$ cat config.mk
export PLATFORM = asap7
export DESIGN_NAME = dark_mem_sequencer
export DESIGN_NICKNAME = d
export VERILOG_FILES = /design/src/rtl/dark_mem_sequencer.sv
export SDC_FILE = /design/constraint.sdc
export NUM_CORES = 1
export LEC_CHECK = 0
export BUFFER_PORTS_ARGS = -buffer_cell BUFx4_ASAP7_75t_R
export CAP_MARGIN = 20
export CORE_ASPECT_RATIO = 1.75
export CORE_MARGIN = 1
export CORE_UTILIZATION = 50
export CORNER = WC
export CTS_CLUSTER_DIAMETER = 5
export DETAILED_ROUTE_END_ITERATION = 16
export GPL_TIMING_DRIVEN = 0
export PLACE_DENSITY = 0.85
export SLEW_MARGIN = 40
export SYNTH_ARGS = -nofsm -noshare
export SYNTH_HDL_FRONTEND = slang
export SYNTH_SLANG_ARGS = --single-unit
$ cat constraint.sdc
# times in ps, capacitances in fF
create_clock -name CLK -period 440 [get_ports CLK]
set_clock_uncertainty 10 [all_clocks]
set_input_delay 88 -clock CLK [delete_from_list [all_inputs] [get_ports CLK]]
set_output_delay 88 -clock CLK [all_outputs]
set_load 1 [all_outputs]
$ cat src/rtl/dark_mem_sequencer.sv
// rtl/dark_mem_sequencer.sv - single-request memory sequencer with wait states, range check and byte-lane writes
// Optional DARKMEM_RMW_EN: read-modify-write for partial writes to RAMs without byte enables.
module dark_mem_sequencer #(
    parameter int AW          = 12,
    parameter int WAIT_STATES = 0
) (
    input  logic          CLK,
    input  logic          RES,
    input  logic          REF_VALID,
    input  logic          REF_RD,
    input  logic          REF_WR,
    input  logic [31:0]   REF_ADDR,
    input  logic [31:0]   REF_DATA,
    input  logic [3:0]    REF_BE,
    output logic          MEM_READY,
    output logic          MEM_VALID,
    output logic [31:0]   MEM_DATA,
    output logic          RAM_EN,
    output logic [3:0]    RAM_WE,
    output logic [AW-1:0] RAM_ADDR,
    output logic [31:0]   RAM_WDATA,
    input  logic [31:0]   RAM_RDATA,
    output logic          ERR
);
    localparam int CW = (WAIT_STATES > 0) ? $clog2(WAIT_STATES + 1) : 1;
    localparam logic [CW-1:0] WS_LD = CW'(WAIT_STATES);

    typedef enum logic [2:0] {
        S_IDLE, S_ACCESS, S_CAPTURE, S_RESP, S_REARM, S_RD_HOLD, S_MERGE
    } state_t;

    state_t        state, state_n;
    logic [CW-1:0] cnt, cnt_n;
    logic          l_rd, l_rd_n, l_oor, l_oor_n;
    logic          ready_n, valid_n, en_n, err_n;
    logic [31:0]   data_n, wdata_n;
    logic [3:0]    we_n;
    logic [AW-1:0] addr_n;

    // A write wins when both strobes are set; neither set is a null access.
    logic acc_wr, acc_rd, acc_oor;
    assign acc_wr  = REF_WR;
    assign acc_rd  = REF_RD & ~REF_WR;
    assign acc_oor = (REF_ADDR >> (AW + 2)) != 32'd0;

    logic unused_addr_lsbs;
    assign unused_addr_lsbs = ^REF_ADDR[1:0];

`ifdef DARKMEM_RMW_EN
    logic        l_rmw, l_rmw_n;
    logic [3:0]  l_be, l_be_n;
    logic [31:0] l_data, l_data_n;
    logic        acc_part;
    assign acc_part = acc_wr & ~acc_oor & (REF_BE != 4'h0) & (REF_BE != 4'hF);
`endif

    always_comb begin
        state_n = state;
        cnt_n   = cnt;
        l_rd_n  = l_rd;
        l_oor_n = l_oor;
        ready_n = MEM_READY;
        valid_n = MEM_VALID;
        data_n  = MEM_DATA;
        en_n    = RAM_EN;
        we_n    = RAM_WE;
        addr_n  = RAM_ADDR;
        wdata_n = RAM_WDATA;
        err_n   = ERR;
`ifdef DARKMEM_RMW_EN
        l_rmw_n  = l_rmw;
        l_be_n   = l_be;
        l_data_n = l_data;
`endif
        case (state)
            S_IDLE: begin
                if (REF_VALID) begin
                    l_rd_n  = acc_rd;
                    l_oor_n = acc_oor;
                    ready_n = 1'b0;
                    addr_n  = REF_ADDR[AW+1:2];
                    wdata_n = REF_DATA;
                    cnt_n   = WS_LD;
                    err_n   = ERR | acc_oor;
                    en_n    = (acc_wr | acc_rd) & ~acc_oor;
                    we_n    = (acc_wr & ~acc_oor) ? REF_BE : 4'h0;
                    state_n = S_ACCESS;
`ifdef DARKMEM_RMW_EN
                    l_rmw_n  = acc_part;
                    l_be_n   = REF_BE;
                    l_data_n = REF_DATA;
                    if (acc_part) begin
                        we_n    = 4'h0;
                        state_n = S_RD_HOLD;
                    end
`endif
                end
            end
            S_ACCESS: begin
                if (cnt == '0) begin
                    en_n    = 1'b0;
                    we_n    = 4'h0;
                    state_n = S_CAPTURE;
`ifdef DARKMEM_RMW_EN
                    // Merged write carries no read data, so respond straight away.
                    if (l_rmw) begin
                        valid_n = 1'b1;
                        state_n = S_RESP;
                    end
`endif
                end else begin
                    cnt_n = cnt - 1'b1;
                end
            end
            S_CAPTURE: begin
                if (l_rd) begin
                    data_n = l_oor ? 32'd0 : RAM_RDATA;
                end
                valid_n = 1'b1;
                state_n = S_RESP;
            end
            S_RESP: begin
                valid_n = 1'b0;
                state_n = S_REARM;
            end
            S_REARM: begin
                if (!REF_VALID) begin
                    ready_n = 1'b1;
                    state_n = S_IDLE;
                end
            end
`ifdef DARKMEM_RMW_EN
            S_RD_HOLD: begin
                if (cnt == '0) begin
                    en_n    = 1'b0;
                    state_n = S_MERGE;
                end else begin
                    cnt_n = cnt - 1'b1;
                end
            end
            S_MERGE: begin
                for (int i = 0; i < 4; i++) begin
                    wdata_n[i*8 +: 8] = l_be[i] ? l_data[i*8 +: 8] : RAM_RDATA[i*8 +: 8];
                end
                en_n    = 1'b1;
                we_n    = 4'hF;
                cnt_n   = WS_LD;
                state_n = S_ACCESS;
            end
`endif
            default: state_n = S_IDLE;
        endcase
    end

    always_ff @(posedge CLK) begin
        if (RES) begin
            state     <= S_IDLE;
            cnt       <= '0;
            l_rd      <= 1'b0;
            l_oor     <= 1'b0;
            MEM_READY <= 1'b1;
            MEM_VALID <= 1'b0;
            MEM_DATA  <= 32'd0;
            RAM_EN    <= 1'b0;
            RAM_WE    <= 4'h0;
            RAM_ADDR  <= '0;
            RAM_WDATA <= 32'd0;
            ERR       <= 1'b0;
`ifdef DARKMEM_RMW_EN
            l_rmw     <= 1'b0;
            l_be      <= 4'h0;
            l_data    <= 32'd0;
`endif
        end else begin
            state     <= state_n;
            cnt       <= cnt_n;
            l_rd      <= l_rd_n;
            l_oor     <= l_oor_n;
            MEM_READY <= ready_n;
            MEM_VALID <= valid_n;
            MEM_DATA  <= data_n;
            RAM_EN    <= en_n;
            RAM_WE    <= we_n;
            RAM_ADDR  <= addr_n;
            RAM_WDATA <= wdata_n;
            ERR       <= err_n;
`ifdef DARKMEM_RMW_EN
            l_rmw     <= l_rmw_n;
            l_be      <= l_be_n;
            l_data    <= l_data_n;
`endif
        end
    end
endmodule

==> flow_summary.toml, run 1 <==
[cells_and_area]
fin_util_pct = 71.7
synthToLayoutAreaGrowth_pct = 39.5
layout.nets = 785
num_antenna_cells = 0
drive_gt1_share_pct = 59.9
final_cell_area_um2 = 85.4

[floorplan]
dieArea_um2 = 172
rows = 53
start_util_pct = 51.4
io_pins = 189
core_um2 = 119
die_w_um = 10.4
die-height_um = 16.6

[global_routing]
first_global_vias = 4860
grt_use_total_pct = 10.1
overflow = 0
grt_max_degree = 15
grt_pass1_wl_um = 2270

[setup_path]
critical_path_class = "flip-flop to flip-flop"
critPathArrivalTime_ps = 476
r2r-start = "state[1]"
cp_max_fo = 10
regToRegSetupSlack_ps = 30
reg2reg_depth = 6
cp-start-kind = "flip-flop"
crit_required_ps = 505
r2r-end = "MEM_DATA[26]"
critPathCaptureType = "flip-flop"

[min_path]
hold_path_depth = 2
worstHoldEndpoint = "RAM_WE[3]"
hp-class = "input port to flip-flop"
min_from = "REF_BE[3]"

[flow_run]
cap_violations = 0

[sta]
finalCritPeriodShare_pct = 93.3
rsz0062_at_grt = "no"
worstMarginPinSlew_ps = 83.8
fmax_mhz = 2440
hold_viol_final = 0
slew_violations = 0
setup_tns_ps = 0
period_needed_ps = 410
fin_ws_ps = 29.5
setup_viol = 0
slew_headroom_pct = 73.8

[place]
placed_area_um2 = 83.3
io_buffer_count = 186
gp_congestion = 0.563
place_ws_ps = 34.7
hpwl_um = 1160

[power]
p_per_area_mw_per_mm2 = 5490
leakagePower_nw = 1400
vdd_ir_drop_max_v = 0.00219

[logic_synthesis]
syn_nets = 587
yosys_warnings = 1
ys_seq_area_share_pct = 42.4
synth-seq-cells = 89
synthCells = 482
synth_area_um2 = 61.2
syn_area_per_cell_um2 = 0.127
synth_cell_type_count = 26
synth_top_area_cell = "DFFHQNx1"
synth.area.top_cells = "DFFHQNx1, BUFx6f, OA211x2, INVx1, OA21x2"
synth_top_area_share_pct = 42.4

[clock_network]
root_buffer = "BUFx4"
cts_made_buffers = 9
postCtsResizedCells = 0
path_clk_slew_ps = 39
clock_latency_ps = 93
clock-sinks = 89
htreeDepth = 3
cts_tree = "done"
clockBufferDepth = 2

[route]
viasPerCell = 5.83
drc = 0
drt_first_pass_iters = 2
wl_per_cell_um = 1.78
vias = 4608
wirelength_um = 1410
drt_iter0_drc = 68
drtAntennaViolNets = 0

[status]
status = "finished, final reports clean"
[power by group]
| part | total [mW] | internal (mW) | switching [mW] |
|---|---|---|---|
| clock | 0.127 | 0.0641 | 0.0633 |
| combinational | 0.129 | 0.0844 | 0.0435 |
| sequential | 0.212 | 0.207 | 0.00486 |
| total | 0.469 | 0.356 | 0.112 |
[Yosys cell counts]
| master | n |
|---|---|
| NAND2x2 | 1 |
| AND3x1 | 39 |
| BUFx3 | 7 |
| AND2x2 | 4 |
| NAND2x1 | 2 |
| AND4x1 | 1 |
| OAI21x1 | 1 |
| AND2x4 | 1 |
| OA211x2 | 45 |
| XOR2x2 | 1 |
| OR2x2 | 39 |
| NOR2x1 | 32 |
| DFFHQNx1 | 89 |
| BUFx6f | 42 |
| INVx1 | 90 |
| OR4x1 | 4 |
| AND5x1 | 1 |
| AO21x1 | 11 |
| OR2x4 | 5 |
| OA21x2 | 35 |
| NOR3x1 | 2 |
| AND4x2 | 1 |
| AND3x4 | 1 |
| OAI22x1 | 1 |
| AOI21x1 | 2 |
| BUFx2 | 25 |
[metrics by stage]
stage          hold WS [ps]  std cells  power, mW
2_1_floorplan          65.1        482      0.301
3_3_place_gp           68.1        774      0.348
3_5_place_dp           70.6        774      0.350
4_1_cts                1.93        790      0.471
5_1_grt                20.5        791      0.482
6_report               25.2        791      0.469
[cell type report]
| type | count | area (um^2) |
|---|---|---|
| buffer | 74 | 8.56 |
| clock buffer | 14 | 1.87 |
| clock inverter | 2 | 0.175 |
| fill | 604 | 33.6 |
| inverter | 90 | 3.94 |
| multi-input combinational | 229 | 22.7 |
| sequential | 89 | 26.0 |
| tap | 106 | 3.09 |
| timing repair buffer | 187 | 19.1 |
[placed cells by master, fill, tap and decap left out, drive strengths merged]
cell	count
NOR2	32
AND2	5
AND3	40
XOR2	1
OA211	45
AO21	11
OR4	4
BUF	275
DFFHQN	89
AND4	2
OAI22	1
AOI21	2
OR2	44
INV	92
OAI21	1
AND5	1
NOR3	2
OA21	35
NAND2	3
[how the worst max path moves through the flow]
stage	startpoint	end	slack (ps)
2_1_floorplan	state[1]	MEM_DATA[20]	62
6_report	state[1]	MEM_DATA[26]	30
3_5_place_dp	REF_VALID	RAM_WDATA[20]	35
3_3_place_gp	REF_VALID	RAM_WDATA[17]	38
5_1_grt	state[1]	MEM_DATA[27]	18
4_1_cts	state[1]	MEM_DATA[24]	31
[worst max-delay path, cell delays in order, from the launching register on]
cell      delay (ps)
DFFHQNx1         112
INVx1             47
AND4x2            57
BUFx3             40
BUFx3             48
AND3x1            43
OA21x2            32
[flip-flops by register name, indices dropped and copies added (netlist names)]
register	cells
MEM_DATA	32
RAM_WDATA	32
RAM_ADDR	12
RAM_WE	4
state	3
ERR	1
MEM_READY	1
MEM_VALID	1
RAM_EN	1
l_oor	1
l_rd	1
[what timing repair did]
action / CTS / global route
hold buffers: 0 / 1
setup buffers: 0 / 0
hold endpoints to repair: 0 / 2
[cell families (layout without fill, tap and decap cells)]
logic type	after synthesis	in the layout	share of synthesized area (%)
XOR/XNOR	1	1	0.262
buffers and inverters	164	367	20.4
AO/OA/AOI/OAI	95	95	16.8
AND/OR/NAND/NOR	133	133	20.1
flip-flops	89	89	42.4
[routing by layer]
layer  GRT usage, %  wire (um)
M3             20.6        693
M6                0          0
M5             5.20        100
M7                0          0
M4             5.39        150
M2             18.3        464
(Power assumes the default switching activity.)
==> run 2: changes to the inputs <==
--- a/config.mk
+++ b/config.mk
@@ -7,7 +7,7 @@
 export LEC_CHECK = 0
 export BUFFER_PORTS_ARGS = -buffer_cell BUFx4_ASAP7_75t_R
 export CAP_MARGIN = 20
-export CORE_ASPECT_RATIO = 1.75
+export CORE_ASPECT_RATIO = 0.8
 export CORE_MARGIN = 1
 export CORE_UTILIZATION = 50
 export CORNER = WC
==> constraint.sdc (replaced) <==
# times in ps, capacitances in fF
create_clock -name CLK -period 450 [get_ports CLK]
set_clock_uncertainty 10 [all_clocks]
set_input_delay 90 -clock CLK [delete_from_list [all_inputs] [get_ports CLK]]
set_output_delay 90 -clock CLK [all_outputs]
set_load 1 [all_outputs]
==> run 2 against run 1 <==
Maximum frequency down 1.0%. First-iteration DRC count grew 25%. Routed wire length fell by 1.5%. Combinational power barely moved. Via count grew 1.1%.
==> flow_summary.toml, run 2 (synthesized netlist as in run 1, its figures left out) <==
[setup_path]
r2r-end = "MEM_DATA[7]"
r2r-start = "state[1]"
slowest_stage = "DFFHQNx1"
critPathCaptureType = "flip-flop"
critPathTopFamily = "buffers and inverters"
reg2reg_depth = 6
cp-start-kind = "flip-flop"
crit_top_cell = "BUFx3"
worst_path_largest_cell_delay_ps = 112
cp_max_fo = 10
critPathArrivalTime_ps = 480
crit_required_ps = 515
regToRegSetupSlack_ps = 35
cp_num_cells = 6
critical_path_class = "flip-flop to flip-flop"
crit_chain = "INVx1 -> AND4x2 -> BUFx3 -> BUFx3 -> AND3x1 -> OA21x2"
critical_path_buf_inv_count = 3

[place]
placed_cells = 740
io_buffer_count = 186
place_ws_ps = 45.0
gp_congestion = 0.575
hpwl_um = 1110

[route]
viasPerCell = 6.15
top_layer_used = "M5"
m3_length_um = 571
drt_iter0_drc = 85
wirelength_um = 1390
drtAntennaViolNets = 0
wl_per_cell_um = 1.83
drt_first_pass_iters = 4
vias = 4659
drc = 0
m2_length_um = 526
wl_m4_um = 175

[clock_network]
cts_made_buffers = 9
htreeDepth = 3
clock-sinks = 89
root_buffer = "BUFx4"
postCtsResizedCells = 0
path_clk_slew_ps = 40
clock_latency_ps = 95
cts_tree = "done"
clockBufferDepth = 2

[global_routing]
grt_pass1_wl_um = 2210
first_global_vias = 4681
grt_max_degree = 15
overflow = 0
grt_use_total_pct = 10.3

[cells_and_area]
final_cell_mix = "BUFx4, INVx1, DFFHQNx1"
reg.largest.list = "MEM_DATA: 32 flops, RAM_WDATA: 32 flops, RAM_ADDR: 12 flops"
num_antenna_cells = 0
layout.nets = 785
synthToLayoutAreaGrowth_pct = 38.3
mostFrequentLayoutCell = "BUFx4"
final_cells = 757
drive_gt1_share_pct = 59.9
fill_cells = 627

[power]
p_per_area_mw_per_mm2 = 5530
vdd_ir_drop_max_v = 0.00239
leakagePower_nw = 1410

[status]
status = "finished, final reports clean"

[sta]
setup_tns_ps = 0
slew_violations = 0
fin_ws_ps = 35.3
rsz0062_at_grt = "no"
hold_viol_final = 0
finalCritPeriodShare_pct = 92.2
setup_viol = 0
worstMarginPinSlew_ps = 84.6
slew_headroom_pct = 73.6
fmax_mhz = 2410
period_needed_ps = 415

[min_path]
hp-class = "input port to flip-flop"
worstHoldEndpoint = "RAM_WE[3]"
min_from = "REF_BE[3]"
hold_path_depth = 2

[floorplan]
die-height_um = 11.9
core_um2 = 120
io_pins = 189
rows = 36
die_w_um = 14.4
dieArea_um2 = 171
start_util_pct = 51.1

[flow_run]
cap_violations = 0
-- run 2: metrics by stage --
step / util [%] / power, mW / cell area, um^2 / hold slack [ps]
2_1_floorplan: - / 0.294 / 61.2 / 65.1
3_3_place_gp: 68.7 / 0.340 / 82.3 / 68.1
3_5_place_dp: 68.7 / 0.342 / 82.3 / 70.3
4_1_cts: 70.6 / 0.471 / 84.5 / 1.25
5_1_grt: 70.7 / 0.482 / 84.6 / 16.8
6_report: 70.7 / 0.468 / 84.6 / 24.8
-- run 2: worst reg2reg max path: cells and delay by family (launching register included) --
family,cells,stage delay [ps]
AO/OA/AOI/OAI,1,33
AND/OR/NAND/NOR,2,103
buffers and inverters,3,136
flip-flops,1,112
-- run 2: worst max-delay path by stage --
stage                    from             to  slack, ps
floorplan            state[1]   MEM_DATA[20]         72
global placement    REF_VALID  RAM_WDATA[29]         47
detailed placement   state[1]   MEM_DATA[26]         45
CTS                  state[1]    MEM_DATA[7]         39
global route         state[1]    MEM_DATA[7]         21
finish               state[1]    MEM_DATA[7]         35
-- run 2: cell type report --
type / count / area, um^2 / share of cell area, %
Sequential cell: 89 / 26.0 / 30.7
Multi-Input combinational cell: 229 / 22.7 / 26.9
Timing Repair Buffer: 187 / 19.1 / 22.5
Buffer: 74 / 8.56 / 10.1
Inverter: 90 / 3.94 / 4.65
Clock buffer: 14 / 2.10 / 2.48
Tap cell: 72 / 2.10 / 2.48
Clock inverter: 2 / 0.146 / 0.172
-- run 2: repair_timing --
item / CTS / global route
setup buffers: 0 / 0
hold endpoints to repair: 0 / 2
hold buffers: 0 / 1
-- run 2: per-layer routing --
layer	GRT usage, %	vias to the layer above
M2	21.9	2357
M1	-	1879
M6	0	0
M3	17.7	315
M7	0	-
M4	5.98	108
M5	5.49	0
-- run 2: where the power goes --
part / switching (mW) / internal, mW / total (mW)
clock: 0.0616 / 0.0724 / 0.134
sequential: 0.00478 / 0.203 / 0.208
combinational: 0.0427 / 0.0826 / 0.126
total: 0.109 / 0.358 / 0.468
